The PDK used here is IHP SG13G2 with a modified .lib file: the timing, capacitance and power values were changed, while the .lef, .gds and wire RC files are unchanged. All results below are for the modified .lib, and differ from what the original PDK gives.

### config.mk
export PLATFORM = ihp-sg13g2
export DESIGN_NAME = piece_stamper
export DESIGN_NICKNAME = d
export VERILOG_FILES = /design/src/rtl/piece_stamper.sv
export SDC_FILE = /design/constraint.sdc
export NUM_CORES = 1
export LEC_CHECK = 0
export BUFFER_PORTS_ARGS = -buffer_cell sg13g2_buf_2
export CAP_MARGIN = 20
export CORE_UTILIZATION = 55
export CTS_BUF_LIST = sg13g2_buf_8
export CTS_CLUSTER_DIAMETER = 100
export DETAILED_ROUTE_END_ITERATION = 16
export LIB_FILES = /design/modified/sg13g2_stdcell_typ_1p20V_25C.lib
export PLACE_DENSITY_LB_ADDON = 0.08
export SLEW_MARGIN = 15
export SYNTH_ARGS = -nofsm -noshare
export SYNTH_HDL_FRONTEND = slang
export SYNTH_SLANG_ARGS = --single-unit
### constraint.sdc
create_clock -name clk -period 8.4 [get_ports clk]
set_input_delay 1.68 -clock clk [delete_from_list [all_inputs] [get_ports clk]]
set_output_delay 1.68 -clock clk [all_outputs]
set_load 0.02 [all_outputs]
### src/rtl/piece_stamper.sv
// Stamps a PIECE_N x PIECE_N occupancy mask onto a board memory: collision check,
// place, erase, or check-then-place, with a fixed cycle count per operation.
module piece_stamper #(
    parameter int unsigned BOARD_W = 12,
    parameter int unsigned BOARD_H = 21,
    parameter int unsigned PIECE_N = 4,
    parameter int unsigned DATA_W  = 8,
    parameter int unsigned ADDR_W  = 8
) (
    input  logic                         clk,
    input  logic                         rst,
    input  logic                         start,
    input  logic [1:0]                   mode,
    input  logic [ADDR_W-1:0]            pos_x,
    input  logic [ADDR_W-1:0]            pos_y,
    input  logic [PIECE_N*PIECE_N-1:0]   shape,
    input  logic [DATA_W-1:0]            color,
    output logic                         we,
    output logic [ADDR_W-1:0]            addr,
    output logic [DATA_W-1:0]            wdata,
    input  logic [DATA_W-1:0]            rdata,
    output logic                         busy,
    output logic                         done,
    output logic                         collision
);

    localparam int unsigned NC = PIECE_N * PIECE_N;
    localparam int unsigned KW = (NC > 1) ? $clog2(NC) : 1;
    localparam int unsigned CW = ADDR_W + KW + 1;
    localparam int unsigned PW = 2 * CW;

    localparam logic [1:0] M_CHECK  = 2'b00;
    localparam logic [1:0] M_ERASE  = 2'b10;
    localparam logic [1:0] M_CPLACE = 2'b11;

    typedef enum logic [2:0] {IDLE, RD_ADDR, RD_CMP, WRITE, FINISH} state_t;

    state_t              state_q, state_d;
    logic [KW-1:0]       k_q, k_d;
    logic [1:0]          mode_q, mode_d;
    logic [ADDR_W-1:0]   px_q, px_d, py_q, py_d;
    logic [NC-1:0]       shape_q, shape_d;
    logic [DATA_W-1:0]   color_q, color_d;
    logic                collision_q, collision_d;
    logic                we_q, we_d, busy_q, busy_d, done_q, done_d;
    logic [ADDR_W-1:0]   addr_q, addr_d;
    logic [DATA_W-1:0]   wdata_q, wdata_d;

    logic [CW-1:0]       cur_col, cur_row, nxt_col, nxt_row;
    logic                cur_oob, nxt_oob, cur_last, hit, coll_acc;

    // Board coordinates are widened so pos + box offset never wraps.
    function automatic logic [CW-1:0] cell_col(input logic [ADDR_W-1:0] px, input logic [KW-1:0] k);
        return CW'(px) + (CW'(k) % CW'(PIECE_N));
    endfunction

    function automatic logic [CW-1:0] cell_row(input logic [ADDR_W-1:0] py, input logic [KW-1:0] k);
        return CW'(py) + (CW'(k) / CW'(PIECE_N));
    endfunction

    function automatic logic cell_oob(input logic [CW-1:0] col, input logic [CW-1:0] row);
        return (col >= CW'(BOARD_W)) || (row >= CW'(BOARD_H));
    endfunction

    function automatic logic [ADDR_W-1:0] cell_addr(input logic [CW-1:0] col, input logic [CW-1:0] row);
        logic [PW-1:0] lin;
        lin = PW'(row) * PW'(BOARD_W) + PW'(col);
        return ADDR_W'(lin);
    endfunction

    // Next-state logic; outputs are computed for the state being entered so they register cleanly.
    always_comb begin
        state_d     = state_q;
        k_d         = k_q;
        mode_d      = mode_q;
        px_d        = px_q;
        py_d        = py_q;
        shape_d     = shape_q;
        color_d     = color_q;
        collision_d = collision_q;

        cur_col  = cell_col(px_q, k_q);
        cur_row  = cell_row(py_q, k_q);
        cur_oob  = cell_oob(cur_col, cur_row);
        cur_last = (k_q == KW'(NC - 1));
        hit      = shape_q[k_q] && (cur_oob || (rdata != '0));
        coll_acc = collision_q || hit;

        case (state_q)
            IDLE: begin
                if (start) begin
                    mode_d      = mode;
                    px_d        = pos_x;
                    py_d        = pos_y;
                    shape_d     = shape;
                    color_d     = color;
                    collision_d = 1'b0;
                    k_d         = '0;
                    state_d     = (mode == M_CHECK || mode == M_CPLACE) ? RD_ADDR : WRITE;
                end
            end
            RD_ADDR: state_d = RD_CMP;
            RD_CMP: begin
                collision_d = coll_acc;
                if (cur_last) begin
                    k_d     = '0;
                    state_d = (mode_q == M_CHECK || coll_acc) ? FINISH : WRITE;
                end else begin
                    k_d     = k_q + KW'(1);
                    state_d = RD_ADDR;
                end
            end
            WRITE: begin
                if (shape_q[k_q] && cur_oob) collision_d = 1'b1;
                if (cur_last) begin
                    k_d     = '0;
                    state_d = FINISH;
                end else begin
                    k_d = k_q + KW'(1);
                end
            end
            FINISH: begin
                k_d     = '0;
                state_d = IDLE;
            end
            default: state_d = IDLE;
        endcase

        nxt_col = cell_col(px_d, k_d);
        nxt_row = cell_row(py_d, k_d);
        nxt_oob = cell_oob(nxt_col, nxt_row);

        busy_d  = (state_d == RD_ADDR) || (state_d == RD_CMP) || (state_d == WRITE);
        done_d  = (state_d == FINISH);
        we_d    = (state_d == WRITE) && shape_d[k_d] && !nxt_oob;
        addr_d  = addr_q;
        if (state_d == RD_ADDR || state_d == WRITE) addr_d = nxt_oob ? '0 : cell_addr(nxt_col, nxt_row);
        wdata_d = '0;
        if (state_d == WRITE && mode_d != M_ERASE) wdata_d = color_d;
    end

    always_ff @(posedge clk) begin
        if (rst) begin
            state_q     <= IDLE;
            k_q         <= '0;
            mode_q      <= '0;
            px_q        <= '0;
            py_q        <= '0;
            shape_q     <= '0;
            color_q     <= '0;
            collision_q <= 1'b0;
            we_q        <= 1'b0;
            addr_q      <= '0;
            wdata_q     <= '0;
            busy_q      <= 1'b0;
            done_q      <= 1'b0;
        end else begin
            state_q     <= state_d;
            k_q         <= k_d;
            mode_q      <= mode_d;
            px_q        <= px_d;
            py_q        <= py_d;
            shape_q     <= shape_d;
            color_q     <= color_d;
            collision_q <= collision_d;
            we_q        <= we_d;
            addr_q      <= addr_d;
            wdata_q     <= wdata_d;
            busy_q      <= busy_d;
            done_q      <= done_d;
        end
    end

    assign we        = we_q;
    assign addr      = addr_q;
    assign wdata     = wdata_q;
    assign busy      = busy_q;
    assign done      = done_q;
    assign collision = collision_q;

endmodule

### ihp-sg13g2_excerpts/config.mk
# From ihp-sg13g2/config.mk (excerpt)
# A value set with ?= is a default, which the design's own settings replace.
export DONT_USE_CELLS += \
sg13g2_lgcp_1 \
sg13g2_sighold \
sg13g2_slgcp_1 \
sg13g2_dfrbp_2
export CORE_MARGIN ?= 17.5
export PLACE_DENSITY ?= 0.65
export MIN_ROUTING_LAYER    ?= Metal2
export MAX_ROUTING_LAYER    ?= Metal5
### ihp-sg13g2_excerpts/tech.lef
# From ihp-sg13g2/lef/sg13g2_tech.lef (excerpt)
LAYER Metal1
  TYPE ROUTING ;
  DIRECTION HORIZONTAL ;
  PITCH 0.42 ;
  WIDTH 0.16 ;
END Metal1
LAYER Metal2
  TYPE ROUTING ;
  DIRECTION VERTICAL ;
  PITCH 0.48 ;
  WIDTH 0.20 ;
END Metal2
LAYER Metal3
  TYPE ROUTING ;
  DIRECTION HORIZONTAL ;
  PITCH 0.42 ;
  WIDTH 0.20 ;
END Metal3
LAYER Metal4
  TYPE ROUTING ;
  DIRECTION VERTICAL ;
  PITCH 0.48 ;
  WIDTH 0.20 ;
END Metal4
LAYER Metal5
  TYPE ROUTING ;
  DIRECTION HORIZONTAL ;
  PITCH 0.42 ;
  WIDTH 0.20 ;
END Metal5
# From ihp-sg13g2/lef/sg13g2_stdcell.lef (excerpt)
SITE CoreSite
  CLASS CORE ;
  SIZE 0.48 BY 3.78 ;
END CoreSite
### ihp-sg13g2_excerpts/setRC.tcl
# From ihp-sg13g2/setRC.tcl (excerpt)
# kohm/um and pF/um, for estimates until the routed wires are extracted.
set_layer_rc -layer Metal2 -resistance 2.53519E-03 -capacitance 1.69121E-04
set_layer_rc -layer Metal3 -resistance 1.54329E-03 -capacitance 1.82832E-04
set_layer_rc -layer Metal4 -resistance 6.31424E-04 -capacitance 1.66454E-04
set_layer_rc -layer Metal5 -resistance 6.84051E-04 -capacitance 8.57431E-05
set_wire_rc -signal -resistance 2.07259E-03 -capacitance 1.73072E-04
set_wire_rc -clock -resistance 2.48603E-03 -capacitance 1.44812E-04
### ihp-sg13g2_excerpts/modified/cells.lib
/* modified .lib: these are not the original PDK's values */
/* An excerpt, not the whole library; the values are the modified ones that the flow read. Cells:
   for some kinds of gate, the type with the most instances after synthesis of the first run. It
   also covers part of the worst setup path after layout of the first run. Some of that path's arcs
   have their delay table, with only the index points near the path's slews and loads. Where several
   tables fit an arc's edges, the slowest sets its delay; tables that set no delay on this path are
   left out. The other tables are samples, cut to their first index points. Everything else is left
   out. */
/* /design/modified/sg13g2_stdcell_typ_1p20V_25C.lib (modified) */
library (sg13g2_stdcell_typ_1p20V_25C) {
  delay_model : table_lookup;
  capacitive_load_unit (1,pf);
  leakage_power_unit : "1pW";
  time_unit : "1ns";
  voltage_unit : "1V";
  input_threshold_pct_fall : 50;
  input_threshold_pct_rise : 50;
  nom_voltage : 1.2;
  output_threshold_pct_fall : 50;
  output_threshold_pct_rise : 50;
  slew_lower_threshold_pct_fall : 20;
  slew_lower_threshold_pct_rise : 20;
  slew_upper_threshold_pct_fall : 80;
  slew_upper_threshold_pct_rise : 80;
  power_lut_template (POWER_7x7ds1) {
    variable_1 : input_transition_time;
    variable_2 : total_output_net_capacitance;
  }
  lu_table_template (TIMING_DELAY_7x7ds1) {
    variable_1 : input_net_transition;
    variable_2 : total_output_net_capacitance;
  }
  power_lut_template (passive_POWER_7x1ds1) {
    variable_1 : input_transition_time;
  }
  cell (sg13g2_a21oi_1) {
    area : 9.072;
    cell_leakage_power : 113.332;
    pin (Y) {
      direction : "output";
      function : "!((A1*A2)+B1)";
      max_capacitance : 0.3;
      timing () {
        related_pin : "B1";
        timing_sense : negative_unate;
        timing_type : combinational;
        when : "(A1 * !A2)";
        cell_rise (TIMING_DELAY_7x7ds1) {
          index_1 ("0.174, 0.3294, 0.6408");
          index_2 ("0.001, 0.0234");
          values ( \
            "0.151468, 0.424364", \
            "0.189959, 0.527582", \
            "0.242806, 0.684469" \
          );
        }
      }
      internal_power () {
        related_pin : "B1";
        rise_power (POWER_7x7ds1) {
          index_1 ("0.0186, 0.0966, 0.174");
          index_2 ("0.001, 0.0234, 0.039");
          values ( \
            "0.00246935, 0.00296204, 0.00291659", \
            "0.0024039, 0.00268801, 0.0027409", \
            "0.00257347, 0.00260372, 0.00266924" \
          );
        }
      }
    }
    pin (A1) {
      direction : "input";
      capacitance : 0.00355643;
    }
    pin (A2) {
      direction : "input";
      capacitance : 0.0035984;
    }
    pin (B1) {
      direction : "input";
      capacitance : 0.00339638;
    }
  }
  cell (sg13g2_and2_1) {
    area : 9.072;
    cell_leakage_power : 213.296;
    pin (X) {
      direction : "output";
      function : "(A*B)";
      max_capacitance : 0.3;
      timing () {
        related_pin : "A";
        timing_sense : positive_unate;
        timing_type : combinational;
        cell_rise (TIMING_DELAY_7x7ds1) {
          index_1 ("0.0186, 0.0966, 0.174");
          index_2 ("0.001, 0.0234");
          values ( \
            "0.0702754, 0.143187", \
            "0.104396, 0.17834", \
            "0.126788, 0.201607" \
          );
        }
      }
    }
    pin (A) {
      direction : "input";
      capacitance : 0.00292394;
    }
    pin (B) {
      direction : "input";
      capacitance : 0.00291654;
    }
  }
  cell (sg13g2_buf_1) {
    area : 7.2576;
    cell_leakage_power : 150.031;
    pin (X) {
      direction : "output";
      function : "A";
      max_capacitance : 0.3;
      timing () {
        related_pin : "A";
        timing_sense : positive_unate;
        timing_type : combinational;
        cell_rise (TIMING_DELAY_7x7ds1) {
          index_1 ("0.0186, 0.0966, 0.174");
          index_2 ("0.0234, 0.039");
          values ( \
            "0.169513, 0.23357", \
            "0.219365, 0.283526", \
            "0.251045, 0.315084" \
          );
        }
      }
    }
    pin (A) {
      direction : "input";
      capacitance : 0.00208232;
    }
  }
  cell (sg13g2_dfrbpq_1) {
    area : 48.9888;
    cell_leakage_power : 382.887;
    pin (Q) {
      direction : "output";
      function : "IQ";
      max_capacitance : 0.3;
      timing () {
        related_pin : "CLK";
        timing_sense : non_unate;
        timing_type : rising_edge;
        cell_rise (TIMING_DELAY_7x7ds1) {
          index_1 ("0.0186, 0.0966, 0.174");
          index_2 ("0.001, 0.0234");
          values ( \
            "0.250099, 0.35449", \
            "0.310213, 0.415523", \
            "0.351283, 0.4564" \
          );
        }
      }
    }
    pin (CLK) {
      direction : "input";
      capacitance : 0.00265889;
      internal_power () {
        rise_power (passive_POWER_7x1ds1) {
          index_1 ("0.0186, 0.0966");
          values ( \
            "0.0203261, 0.0196153" \
          );
        }
      }
    }
    pin (D) {
      direction : "input";
      capacitance : 0.00136284;
    }
    pin (RESET_B) {
      direction : "input";
      capacitance : 0.00488319;
    }
    ff (IQ,IQN) {
      clear : "RESET_B'";
      clocked_on : "CLK";
      next_state : "D";
    }
  }
  cell (sg13g2_inv_1) {
    area : 5.4432;
    cell_leakage_power : 74.3438;
    pin (Y) {
      direction : "output";
      function : "!(A)";
      max_capacitance : 0.3;
      timing () {
        related_pin : "A";
        timing_sense : negative_unate;
        timing_type : combinational;
        cell_rise (TIMING_DELAY_7x7ds1) {
          index_1 ("0.0186, 0.0966");
          index_2 ("0.001, 0.0234");
          values ( \
            "0.0345487, 0.142627", \
            "0.0669201, 0.213997" \
          );
        }
      }
    }
    pin (A) {
      direction : "input";
      capacitance : 0.00240866;
    }
  }
  cell (sg13g2_mux2_1) {
    area : 18.144;
    cell_leakage_power : 270.973;
    pin (X) {
      direction : "output";
      function : "(!S*A0)+(S*A1)";
      max_capacitance : 0.3;
      timing () {
        related_pin : "A0";
        timing_sense : positive_unate;
        timing_type : combinational;
        cell_rise (TIMING_DELAY_7x7ds1) {
          index_1 ("0.0186, 0.0966, 0.174");
          index_2 ("0.001, 0.0234");
          values ( \
            "0.129086, 0.244473", \
            "0.187112, 0.303043", \
            "0.226598, 0.343989" \
          );
        }
      }
    }
    pin (A0) {
      direction : "input";
      capacitance : 0.00294738;
    }
    pin (A1) {
      direction : "input";
      capacitance : 0.00305769;
    }
    pin (S) {
      direction : "input";
      capacitance : 0.00535333;
    }
  }
  cell (sg13g2_nand2_1) {
    area : 7.2576;
    cell_leakage_power : 100.745;
    pin (Y) {
      direction : "output";
      function : "!(A*B)";
      max_capacitance : 0.3;
      timing () {
        related_pin : "B";
        timing_sense : negative_unate;
        timing_type : combinational;
        cell_fall (TIMING_DELAY_7x7ds1) {
          index_1 ("0.174, 0.3294, 0.6408, 1.263");
          index_2 ("0.001, 0.0234, 0.039");
          values ( \
            "0.0946831, 0.25134, 0.337923", \
            "0.118186, 0.31691, 0.414328", \
            "0.149408, 0.418938, 0.538939", \
            "0.193774, 0.569788, 0.72759" \
          );
        }
      }
      internal_power () {
        related_pin : "B";
        rise_power (POWER_7x7ds1) {
          index_1 ("0.0186, 0.0966");
          index_2 ("0.001, 0.0234, 0.039");
          values ( \
            "0.00247441, 0.00266157, 0.00263026", \
            "0.0022809, 0.00248889, 0.00249548" \
          );
        }
      }
    }
    pin (A) {
      direction : "input";
      capacitance : 0.00259734;
    }
    pin (B) {
      direction : "input";
      capacitance : 0.00268031;
    }
  }
  cell (sg13g2_nor2_1) {
    area : 7.2576;
    cell_leakage_power : 80.4358;
    pin (Y) {
      direction : "output";
      function : "!(A+B)";
      max_capacitance : 0.3;
    }
    pin (A) {
      direction : "input";
      capacitance : 0.00276702;
    }
    pin (B) {
      direction : "input";
      capacitance : 0.00265634;
    }
  }
  cell (sg13g2_nor2b_1) {
    area : 9.072;
    pin (Y) {
      direction : "output";
      function : "!(A+!B_N)";
      max_capacitance : 0.3;
      timing () {
        related_pin : "B_N";
        timing_sense : positive_unate;
        timing_type : combinational;
        cell_rise (TIMING_DELAY_7x7ds1) {
          index_1 ("0.0186, 0.0966");
          index_2 ("0.001, 0.0234, 0.039");
          values ( \
            "0.0826742, 0.233679, 0.336943", \
            "0.121243, 0.272533, 0.376114" \
          );
        }
      }
    }
    pin (A) {
      direction : "input";
      capacitance : 0.00266037;
    }
    pin (B_N) {
      direction : "input";
      capacitance : 0.002062;
    }
  }
  cell (sg13g2_o21ai_1) {
    area : 9.072;
    cell_leakage_power : 181.095;
    pin (Y) {
      direction : "output";
      function : "!((A1+A2)*B1)";
      max_capacitance : 0.3;
      timing () {
        related_pin : "A2";
        timing_sense : negative_unate;
        timing_type : combinational;
        cell_rise (TIMING_DELAY_7x7ds1) {
          index_1 ("0.0966, 0.174");
          index_2 ("0.001, 0.0234");
          values ( \
            "0.155578, 0.446026", \
            "0.192119, 0.507627" \
          );
        }
      }
    }
    pin (A1) {
      direction : "input";
      capacitance : 0.00380985;
    }
    pin (A2) {
      direction : "input";
      capacitance : 0.00377488;
    }
    pin (B1) {
      direction : "input";
      capacitance : 0.00362688;
    }
  }
  cell (sg13g2_or2_1) {
    area : 9.072;
    cell_leakage_power : 134.427;
    pin (X) {
      direction : "output";
      function : "(A+B)";
      max_capacitance : 0.3;
      timing () {
        related_pin : "A";
        timing_sense : positive_unate;
        timing_type : combinational;
        cell_rise (TIMING_DELAY_7x7ds1) {
          index_1 ("0.0186, 0.0966");
          index_2 ("0.001, 0.0234");
          values ( \
            "0.072713, 0.15782", \
            "0.120654, 0.206436" \
          );
        }
      }
    }
    pin (A) {
      direction : "input";
      capacitance : 0.00281437;
    }
    pin (B) {
      direction : "input";
      capacitance : 0.00261872;
    }
  }
  cell (sg13g2_tiehi) {
    area : 7.2576;
    cell_leakage_power : 47.0335;
    pin (L_HI) {
      direction : "output";
      function : "1";
    }
  }
  cell (sg13g2_xnor2_1) {
    area : 14.5152;
    cell_leakage_power : 153.866;
    pin (Y) {
      direction : "output";
      function : "!(A^B)";
      max_capacitance : 0.3;
      timing () {
        related_pin : "A";
        timing_sense : non_unate;
        timing_type : combinational;
        cell_rise (TIMING_DELAY_7x7ds1) {
          index_1 ("0.0186, 0.0966");
          index_2 ("0.001, 0.0234, 0.039");
          values ( \
            "0.0565719, 0.193872, 0.287401", \
            "0.0852153, 0.227326, 0.321234" \
          );
        }
      }
    }
    pin (A) {
      direction : "input";
      capacitance : 0.0062964;
    }
    pin (B) {
      direction : "input";
      capacitance : 0.00569891;
    }
  }
}
# results with the modified .lib
* Cells and area after synthesis of the first run, for the excerpt's cell types *
cells by type
  cell type                      number  area of all instances (um2)
  dfrbpq_1                       68      3,331.2
  nand2_1                        67      486.3
  a21oi_1                        50      453.6
  nor2_1                         47      341.1
  and2_1                         39      353.8
  o21ai_1                        37      335.7
  buf_1                          26      188.7
  mux2_1                         22      399.2
  xnor2_1                        18      261.3
  inv_1                          10      54.4
  nor2b_1                        8       72.6
  or2_1                          6       54.4
  tiehi                          1       7.3
  types not in the excerpt (24)  137     2,029.7
  total                          536     8,369.2

* Slew, load and delay along the final worst setup path of the first run *
With extracted wires. A load is pins plus wire; the timer also models wire resistance, so a delay can differ from the table's value at that load.

start of the path
  path type = in2reg
  input arrival = 1.6800 ns

arcs
  cell type  arc       transitions   input wire delay (ns)  slew at the input (ns)  fanout  load (pF)  cell delay (ns)
  buf_2      A -> X    rise -> rise  0.0001                 0.0002                  5       0.0198     0.1115
  nor2b_1    B_N -> Y  rise -> rise  0.0002                 0.0729                  3       0.0131     0.1911
  buf_1      A -> X    rise -> rise  0.0001                 0.1638                  8       0.0334     0.2877
  nand2_1    B -> Y    rise -> fall  0.0006                 0.2091                  7       0.0362     0.3389
  buf_1      A -> X    fall -> fall  0.0007                 0.2995                  8       0.0458     0.3502
  a21oi_1    A2 -> Y   fall -> rise  0.0009                 0.2176                  7       0.0351     0.5689
  a21oi_1    A1 -> Y   rise -> fall  0.0004                 0.5425                  1       0.0057     0.3049
  nor4_2     D -> Y    fall -> rise  0.0000                 0.2369                  7       0.0412     0.4361
  nand2_1    B -> Y    rise -> fall  0.0005                 0.4649                  4       0.0237     0.3631
  a21oi_1    B1 -> Y   fall -> rise  0.0004                 0.2546                  1       0.0044     0.2184
  o21ai_1    B1 -> Y   rise -> fall  0.0000                 0.1735                  1       0.0042     0.1443
  o21ai_1    A2 -> Y   fall -> rise  0.0000                 0.1136                  1       0.0029     0.1886

end of the path
  arrival = 5.1876 ns
  data required time = 8.5047 ns
  path slack = 3.3170 ns

# results with the modified .lib
==> results of run 1 <==
==> critical path, stage by stage <==
cell            delay (ns)
sg13g2_buf_2          0.11
sg13g2_nor2b_1        0.19
sg13g2_buf_1          0.29
sg13g2_nand2_1        0.34
sg13g2_buf_1          0.35
sg13g2_a21oi_1        0.57
sg13g2_a21oi_1        0.30
sg13g2_nor4_2         0.44
sg13g2_nand2_1        0.36
sg13g2_a21oi_1        0.22
sg13g2_o21ai_1        0.14
sg13g2_o21ai_1        0.19
==> sequential cells by signal, indices dropped and copies added (netlist names) <==
name       cells
shape_q       16
addr           8
color_q        8
px_q           8
py_q           8
wdata          8
k_q            4
state_q        3
mode_q         2
busy           1
collision      1
we             1
==> path summary, 6_finish.rpt <==
check / to / slack (ns) / depth (start not counted)
setup / recovery: addr[7] / 3.32 / 12
hold reg to reg: addr[5] / 0.49 / 2
hold / removal: addr[5] / 0.49 / 2
setup reg to reg: addr[6] / 4.07 / 13
==> metrics by stage <==
stage | std cells | instance area [um^2]
final | 699 | 9770
after global routing | 699 | 9770
after CTS | 699 | 9770
after detailed placement | 670 | 9300
after global placement | 670 | 9300
after floorplan | 603 | 8860
==> where the power goes <==
| group | internal [uW] | switching, uW |
|---|---|---|
| clock | 156 | 90.8 |
| combinational | 86.3 | 86.1 |
| sequential | 849 | 8.17 |
| total | 1090 | 185 |
==> Yosys cell counts (3+ instances only) <==
cell type and n:
sg13g2_dfrbpq_1 68, sg13g2_nand2_1 67, sg13g2_a21oi_1 50, sg13g2_nor2_1 47
sg13g2_and2_1 39, sg13g2_o21ai_1 37, sg13g2_buf_1 26, sg13g2_mux2_1 22
sg13g2_xnor2_1 18, sg13g2_a22oi_1 16, sg13g2_a221oi_1 15, sg13g2_nand3_1 13
sg13g2_nor3_1 13, sg13g2_mux4_1 12, sg13g2_inv_1 10, sg13g2_nor4_1 9
sg13g2_a21o_1 8, sg13g2_nor2b_1 8, sg13g2_and3_1 6, sg13g2_buf_8 6
sg13g2_or2_1 6, sg13g2_xor2_1 6, sg13g2_buf_2 5, sg13g2_nand2b_1 5
sg13g2_nand4_1 5, sg13g2_buf_4 4, sg13g2_and4_1 3
==> per-layer routing <==
| metal | global-route usage, % | vias to the layer above | part of all wire (%) |
|---|---|---|---|
| Metal1 | - | 2200 | - |
| Metal2 | 25.4 | 1957 | 54 |
| Metal3 | 14.3 | 138 | 41 |
| Metal4 | 0.495 | 2 | 4.8 |
| Metal5 | 0 | - | 0.069 |
==> cell type report <==
| class | count | area [um^2] |
|---|---|---|
| clock buffer | 17 | 401 |
| clock inverter | 12 | 65.3 |
| fill | 784 | 5100 |
| inverter | 10 | 54.4 |
| multi-input combinational | 415 | 4500 |
| sequential | 68 | 3330 |
| tie | 68 | 494 |
| timing repair buffer | 109 | 922 |
==> cell families (layout without fill, tap and decap cells) <==
kind of cell	count (synthesis)	count (layout)	synth area share (%)
simple gates	230	230	23.8
flops	68	68	39.8
other cells	1	68	0.0867
compound gates	126	126	15.3
buf+inv	52	148	6.37
mux	35	35	10.5
xor+xnor	24	24	4.16
==> results.json, run 1 <==
{
  "timing.final.ws_setup_ns": 3.32,
  "clk-insertion-delay-late_ns": 0.34,
  "finalCoreUtilization_pct": 65.7,
  "post_route_fraction_of_the_period_consumed_by_the_critical_path_pct": 60.5,
  "dpl_worst_slack_ns": 3.01,
  "holdWs_ns": 0.491,
  "well_tap_count": 0,
  "metal3WireLength_um": 7060,
  "cts-hold-fix-buffers": 0,
  "yosys_top_cell_by_area": "sg13g2_dfrbpq_1",
  "std_cell_rows": 32,
  "cp-end-kind": "flop",
  "final_hold_viol_count": 0,
  "path_clk_slew_ns": 0.05,
  "clock_tree.htree_level_count": 4,
  "final-setup-viol-count": 0,
  "cp.required_ns": 8.50,
  "hold_class": "flop to flop",
  "post_synth_inst_count": 536,
  "critical_path_peak_fanout": 8,
  "port_buffers": 72,
  "postSynthAreaPerCell_um2": 15.6,
  "average_routed_wire_per_standard_cell_um": 24.7,
  "mappedNetlistArea_um2": 8370,
  "post_layout_min_period_ns": 5.08,
  "worstReg2RegStart": "k_q[0]",
  "clockBufferDepth": 2,
  "grt-ovfl-total": 0,
  "wl_metal4_um": 825,
  "antennaDiodeCount": 0,
  "power-per-cell-area_nw_per_um2": 131,
  "arrival_ns": 5.19,
  "synth_seq_area_share_pct": 39.8,
  "synth_cell_type_count": 37,
  "areaGrowthSynthToFinish_pct": 16.7,
  "p_leak_uw": 0.326,
  "grt_start_max_net_pins": 17,
  "dpl.hpwl_um": 14000,
  "globalplace.congestion": 0.503,
  "detail_route.iter0.violations": 301,
  "dr_total_vias": 4297,
  "ys_top_cells_by_area": "sg13g2_dfrbpq_1 (40%), sg13g2_nand2_1 (5.8%), sg13g2_mux4_1 (5.5%), sg13g2_a21oi_1 (5.4%), sg13g2_mux2_1 (4.8%)",
  "timing.hold.worst.start": "addr[5]",
  "clock.fmax_ghz": 0.197,
  "grt_pass1_wl_um": 27900,
  "drt_pass1_iterations": 4,
  "tritoncts": "built",
  "grt.total_usage_pct": 9.73,
  "layout_commonest_cell": "sg13g2_buf_2",
  "core_region_area_um2": 14900,
  "die_area_um2": 25100,
  "die_height_um": 158,
  "avgViaCountPerCell": 6.15,
  "cts.sinks": 68,
  "finalPower_uw": 1280,
  "worst_ir_drop_vdd_mv": 1.81,
  "outcome": "complete, but fails checks",
  "drv_fanout": 1,
  "timing.final.max_slew_violations": 0,
  "yosysWarnings": 1,
  "cts-root-buf": "sg13g2_buf_8",
  "finClkSkew_ns": 0.00912,
  "critPathKind": "input pin to flop",
  "post-synth-top-area-fraction_pct": 39.8,
  "sum_of_negative_setup_slack_ns": 0,
  "postRouteAntennaNets": 0,
  "critical_path_start": "start",
  "post_cts.repair.setup_buffers": 0,
  "rsz0062_at_grt": "false",
  "post_cts.resized_instances": 0,
  "die_x_um": 158,
  "postSynthRegisterBits": 68,
  "grt_pass1_vias": 4320,
  "drive_gt1_share_pct": 13.4,
  "tritoncts.num_buffers": 17,
  "initial_core_util_pct": 56.3,
  "layout_common_cells": "sg13g2_buf_2 (72), sg13g2_dfrbpq_1 (68), sg13g2_tiehi (68), sg13g2_nand2_1 (67), sg13g2_a21oi_1 (50)",
  "finalWirelength_um": 17300,
  "drv.max_cap_violation_count": 0,
  "post_route_drc_violation_count": 0,
  "design.final.nets": 742,
  "yosys_most_used_dff": "sg13g2_dfrbpq_1",
  "routedLengthmetal2_um": 9400,
  "antenna_found_initial": 0,
  "ios": 73,
  "critical_path.startpoint_type": "input pin",
  "failed_checks": "max-fanout violations",
  "max_slew.worst_pin.slew_ns": 0.730,
  "remaining_max_slew_budget_at_the_tightest_pin_pct": 70.9
}
Note: power is estimated with default switching activity, not from simulation.
==> inputs of run 2 (changes only) <==
==> constraint.sdc (replaced) <==
create_clock -name clk -period 5.25 [get_ports clk]
set_input_delay 1.05 -clock clk [delete_from_list [all_inputs] [get_ports clk]]
set_output_delay 1.05 -clock clk [all_outputs]
set_load 0.02 [all_outputs]
# results with the modified .lib
==> results.json, run 2 (synthesis gave the netlist of run 1 again) <==
{
  "outcome": "complete, but fails checks",
  "failed_checks": "max-fanout violations",
  "grt.total_usage_pct": 9.88,
  "detailed_place.area_um2": 9310,
  "areaGrowthSynthToFinish_pct": 16.8,
  "clk-insertion-delay-late_ns": 0.34,
  "antenna_found_initial": 0,
  "grt-ovfl-total": 0,
  "dr_total_vias": 4239,
  "avgViaCountPerCell": 6.06,
  "registers.top_by_ff_count": "shape_q",
  "final-setup-viol-count": 0,
  "port_buffers": 72,
  "well_tap_count": 0,
  "drive_gt1_share_pct": 13.4,
  "post_layout_min_period_ns": 4.39,
  "switchingPower_uw": 302,
  "grt_pass1_wl_um": 28500,
  "worst_ir_drop_vdd_mv": 5.05,
  "power.combinational.fraction_pct": 13.5,
  "rsz0062_at_grt": "false",
  "post_route_fraction_of_the_period_consumed_by_the_critical_path_pct": 83.6,
  "std_cell_rows": 32,
  "max_reg_flops": 16,
  "cell_area_after_layout_um2": 9770,
  "grt_pass1_vias": 4391,
  "post_route_drc_violation_count": 0,
  "die_area_um2": 25100,
  "final_hold_viol_count": 0,
  "timing.final.max_slew_violations": 0,
  "pwr-share-clk_pct": 19.6,
  "finClkSkew_ns": 0.00574,
  "core_region_area_um2": 14900,
  "finalWirelength_um": 17400,
  "cts-hold-fix-buffers": 0,
  "cp.required_ns": 5.35,
  "max_slew.worst_pin.slew_ns": 0.694,
  "timing.final.ws_setup_ns": 0.861,
  "holdWs_ns": 0.508,
  "grt_start_max_net_pins": 17,
  "wl_metal4_um": 739,
  "clock_tree.htree_level_count": 4,
  "final_cell_count_no_fill": 700,
  "dpl.hpwl_um": 13900,
  "power.sequential.fraction_pct": 66.9,
  "clockBufferDepth": 2,
  "arrival_ns": 4.49,
  "average_routed_wire_per_standard_cell_um": 24.9,
  "numPlacedInstances": 671,
  "drv.max_cap_violation_count": 0,
  "clock.fmax_ghz": 0.228,
  "sum_of_negative_setup_slack_ns": 0,
  "post_cts.resized_instances": 0,
  "critical_path_peak_fanout": 8,
  "drv_fanout": 1,
  "remaining_max_slew_budget_at_the_tightest_pin_pct": 72.3,
  "dpl_worst_slack_ns": 0.765,
  "tritoncts": "built",
  "metal3WireLength_um": 7230,
  "routedLengthmetal2_um": 9450,
  "post_cts.repair.setup_buffers": 0,
  "top_layer_used": "Metal4",
  "die_height_um": 158,
  "postRouteAntennaNets": 0,
  "cts.sinks": 68,
  "hold_class": "flop to flop",
  "cts-root-buf": "sg13g2_buf_8",
  "cp-end-kind": "flop",
  "p_leak_uw": 0.326,
  "die_x_um": 158,
  "power-per-cell-area_nw_per_um2": 210,
  "design.final.nets": 743,
  "detail_route.iter0.violations": 320,
  "antennaDiodeCount": 0,
  "layout_common_cells": "sg13g2_buf_2 (72), sg13g2_dfrbpq_1 (68), sg13g2_tiehi (68), sg13g2_nand2_1 (67), sg13g2_a21oi_1 (50)",
  "layout_commonest_cell": "sg13g2_buf_2",
  "drt_pass1_iterations": 4,
  "fraction_of_power_spent_switching_nets_pct": 14.8,
  "path_clk_slew_ns": 0.05,
  "critPathKind": "flop to flop",
  "initial_core_util_pct": 56.3,
  "p_int_uw": 1750,
  "critical_path.startpoint_type": "flop",
  "tritoncts.num_buffers": 17,
  "ios": 73,
  "globalplace.congestion": 0.502
}
==> run 2: per-stage QoR <==
step / total power (uW) / util (%)
after detailed placement: 1660 / 62.6
after CTS: 2060 / 65.7
after floorplan: 1610 / -
after global placement: 1660 / 62.6
final: 2050 / 65.7
after global routing: 2110 / 65.7
==> run 2: power by group through the flow <==
stage | sequential (uW) | clock, uW | combinational, uW
after floorplan | 1390 | 0 | 220
after global placement | 1390 | 0 | 268
after detailed placement | 1390 | 0 | 272
after CTS | 1370 | 413 | 273
after global routing | 1370 | 438 | 301
final | 1370 | 401 | 276
==> run 2: layer usage <==
layer / up-vias / track usage, %
Metal4: 0 / 0.165
Metal5: - / 0
Metal1: 2203 / -
Metal3: 124 / 14.8
Metal2: 1912 / 25.8
==> run 2: worst max-delay path: stages (launching register included) <==
cell and delay (ns):
sg13g2_dfrbpq_1 0.44, sg13g2_buf_1 0.31, sg13g2_nor2b_1 0.40, sg13g2_a21o_1 0.40, sg13g2_o21ai_1 0.16, sg13g2_buf_1 0.26, sg13g2_buf_1 0.29, sg13g2_o21ai_1 0.31
sg13g2_a221oi_1 0.31, sg13g2_nor4_2 0.43, sg13g2_nand2_1 0.31, sg13g2_a21oi_1 0.23, sg13g2_o21ai_1 0.15, sg13g2_o21ai_1 0.18
==> run 2: final cells by class <==
cell class	count	area, um^2
clock buffers	17	401
clock inverters	12	65.3
fillers	773	5090
inverters	10	54.4
multi-input cells	415	4500
flip-flops and latches	68	3330
tie cells	68	494
repair buffers	110	929
==> run 2: path summary, 6_finish.rpt <==
kind | startpoint | end | slack [ns] | cells past startpoint
setup / recovery | state_q[1] | addr[7] | 0.86 | 13
hold / removal | addr[5] | addr[5] | 0.51 | 2
setup reg to reg | state_q[1] | addr[7] | 0.86 | 13
hold reg to reg | addr[5] | addr[5] | 0.51 | 2
==> inputs of run 3 (changes only) <==
--- a/config.mk
+++ b/config.mk
@@ -5,6 +5,7 @@
 export SDC_FILE = /design/constraint.sdc
 export NUM_CORES = 1
 export LEC_CHECK = 0
+export ABC_AREA = 1
 export BUFFER_PORTS_ARGS = -buffer_cell sg13g2_buf_2
 export CAP_MARGIN = 20
 export CORE_UTILIZATION = 55
==> constraint.sdc (replaced) <==
create_clock -name clk -period 4.1 [get_ports clk]
set_input_delay 0.82 -clock clk [delete_from_list [all_inputs] [get_ports clk]]
set_output_delay 0.82 -clock clk [all_outputs]
set_load 0.02 [all_outputs]
# results with the modified .lib
==> results.json, run 3 <==
{
  "max_reg_flops": 16,
  "grt_pass1_wl_um": 22100,
  "grt_pass1_vias": 3678,
  "outcome": "complete, but fails checks",
  "design.final.nets": 747,
  "cp-end-kind": "flop",
  "detail_route.iter0.violations": 163,
  "synth_seq_area_share_pct": 44.2,
  "post_cts.repair.setup_buffers": 0,
  "post_route_fraction_of_the_period_consumed_by_the_critical_path_pct": 80.6,
  "initial_core_util_pct": 57.0,
  "well_tap_count": 0,
  "synth_cell_type_count": 35,
  "final-seq-area_um2": 3330,
  "finalWirelength_um": 13600,
  "ios": 73,
  "port_buffers": 72,
  "arrival_ns": 3.44,
  "cts-root-buf": "sg13g2_buf_8",
  "sum_of_negative_setup_slack_ns": 0,
  "cts-hold-fix-buffers": 0,
  "finalCoreUtilization_pct": 68.5,
  "drt_pass1_iterations": 4,
  "post-synth-top-area-fraction_pct": 44.2,
  "postRouteAntennaNets": 0,
  "core_region_area_um2": 13200,
  "clock.fmax_ghz": 0.302,
  "yosys_most_used_dff": "sg13g2_dfrbpq_1",
  "final-setup-viol-count": 0,
  "synth_common_cells": "sg13g2_nor2_1 (98), sg13g2_dfrbpq_1 (68), sg13g2_nand2_1 (58)",
  "clock_tree.htree_level_count": 4,
  "rsz0062_at_grt": "false",
  "postSynthRegisterBits": 68,
  "final_cell_count_no_fill": 704,
  "avgViaCountPerCell": 5.05,
  "die_height_um": 152,
  "routedLengthmetal2_um": 7630,
  "yosys_top_cell_by_area": "sg13g2_dfrbpq_1",
  "metal3WireLength_um": 5860,
  "antennaDiodeCount": 0,
  "registers.top_by_ff_count": "shape_q",
  "dr_total_vias": 3555,
  "r2r_slack_ns": 0.94,
  "holdPathEnd": "addr[5]",
  "rr_worst_depth": 14,
  "drv.max_cap_violation_count": 0,
  "yosysWarnings": 1,
  "min_delay_path_depth": 2,
  "std_cell_rows": 30,
  "power-per-cell-area_nw_per_um2": 299,
  "numPlacedInstances": 675,
  "grt-ovfl-total": 0,
  "tritoncts.num_buffers": 17,
  "cp.required_ns": 4.23,
  "postSynthAreaPerCell_um2": 14.2,
  "rr_endpoint": "addr[3]",
  "clockBufferDepth": 2,
  "average_routed_wire_per_standard_cell_um": 19.4,
  "multi_input_comb_area_um2": 3590,
  "clk-insertion-delay-late_ns": 0.34,
  "tritoncts": "built",
  "layout_common_cells": "sg13g2_nor2_1 (98), sg13g2_buf_2 (72), sg13g2_dfrbpq_1 (68), sg13g2_tiehi (68), sg13g2_nand2_1 (58)",
  "post_cts.resized_instances": 0,
  "layout_commonest_cell": "sg13g2_nor2_1",
  "finClkSkew_ns": 0.00502,
  "path_clk_slew_ns": 0.04,
  "globalplace.congestion": 0.477,
  "post_synth_inst_count": 530,
  "die_x_um": 152,
  "critical_path_peak_fanout": 8,
  "yosysMostFrequentCell": "sg13g2_nor2_1",
  "post_layout_min_period_ns": 3.31,
  "cts.sinks": 68,
  "mappedNetlistArea_um2": 7540,
  "critical_path.startpoint_type": "input pin",
  "dpl.hpwl_um": 11100,
  "remaining_max_slew_budget_at_the_tightest_pin_pct": 73.3,
  "wl_metal4_um": 131,
  "drv_fanout": 1,
  "post_route_drc_violation_count": 0,
  "grt_start_max_net_pins": 17,
  "antenna_found_initial": 0,
  "timing.hold.worst.start": "addr[5]",
  "timing.final.max_slew_violations": 0,
  "hold_class": "flop to flop",
  "worstReg2RegStart": "state_q[0]",
  "ys_top_cells_by_area": "sg13g2_dfrbpq_1 (44%), sg13g2_nor2_1 (9.4%), sg13g2_nand2_1 (5.6%), sg13g2_xnor2_1 (4.6%), sg13g2_a21oi_1 (3.7%)",
  "grt.total_usage_pct": 8.21,
  "p_leak_uw": 0.266,
  "fillers": 731,
  "drive_gt1_share_pct": 20.2,
  "die_area_um2": 23100,
  "max_slew.worst_pin.slew_ns": 0.670,
  "final_hold_viol_count": 0,
  "critPathKind": "input pin to flop",
  "worst_ir_drop_vdd_mv": 4.28,
  "failed_checks": "max-fanout violations",
  "areaGrowthSynthToFinish_pct": 20.2
}
==> run 3: cells by family (layout without fill, tap and decap cells) <==
family          after synthesis  count (layout)  share of synthesized area [%]
other cells                   1              68                         0.0962
compound gates               60              60                           7.53
flops                        68              68                           44.2
simple gates                297             297                           34.3
buf+inv                      74             181                           8.11
mux                           1               1                          0.241
xor+xnor                     29              29                           5.58
==> run 3: power by group <==
group	switching (uW)	internal [uW]
Combinational	217	211
Sequential	14.0	1770
Clock	184	319
Total	416	2300
==> run 3: critical path, stage by stage <==
cell and delay [ns]:
sg13g2_buf_2 0.09, sg13g2_nor2b_2 0.10, sg13g2_nand2_2 0.11, sg13g2_buf_1 0.27, sg13g2_buf_1 0.32, sg13g2_buf_1 0.20, sg13g2_nand2_1 0.09, sg13g2_o21ai_1 0.16
sg13g2_nand2_1 0.22, sg13g2_nor3_2 0.16, sg13g2_nand4_1 0.25, sg13g2_nand2b_2 0.25, sg13g2_inv_2 0.16, sg13g2_a22oi_1 0.16, sg13g2_nor2_1 0.09
==> run 3: worst max path at each step <==
stage | from | endpoint
after floorplan | start | addr[7]
after global placement | start | addr[7]
after detailed placement | start | addr[3]
after global routing | start | addr[3]
after CTS | start | addr[3]
final | start | addr[3]
==> run 3: final cells by class <==
class	count	area share [%]
multi-input combinational	387	39.6
sequential	68	36.7
timing repair buffer	100	9.45
tie	68	5.44
clock buffer	17	4.42
inverter	52	3.62
clock inverter	12	0.720
==> run 3: stage by stage <==
step	setup slack, ns	hold WS, ns	instance area [um^2]	power, uW
floorplan	1.21	0.491	8030	2150
global placement	0.671	0.500	8600	2220
detailed placement	0.468	0.517	8600	2230
CTS	0.816	0.538	9070	2730
global route	0.510	0.585	9070	2800
finish	0.794	0.537	9070	2710
==> run 3: routing by layer <==
layer | track usage [%] | part of all wire, %
Metal4 | 0 | 0.96
Metal2 | 20.8 | 56
Metal3 | 13.0 | 43
Metal5 | 0 | 0
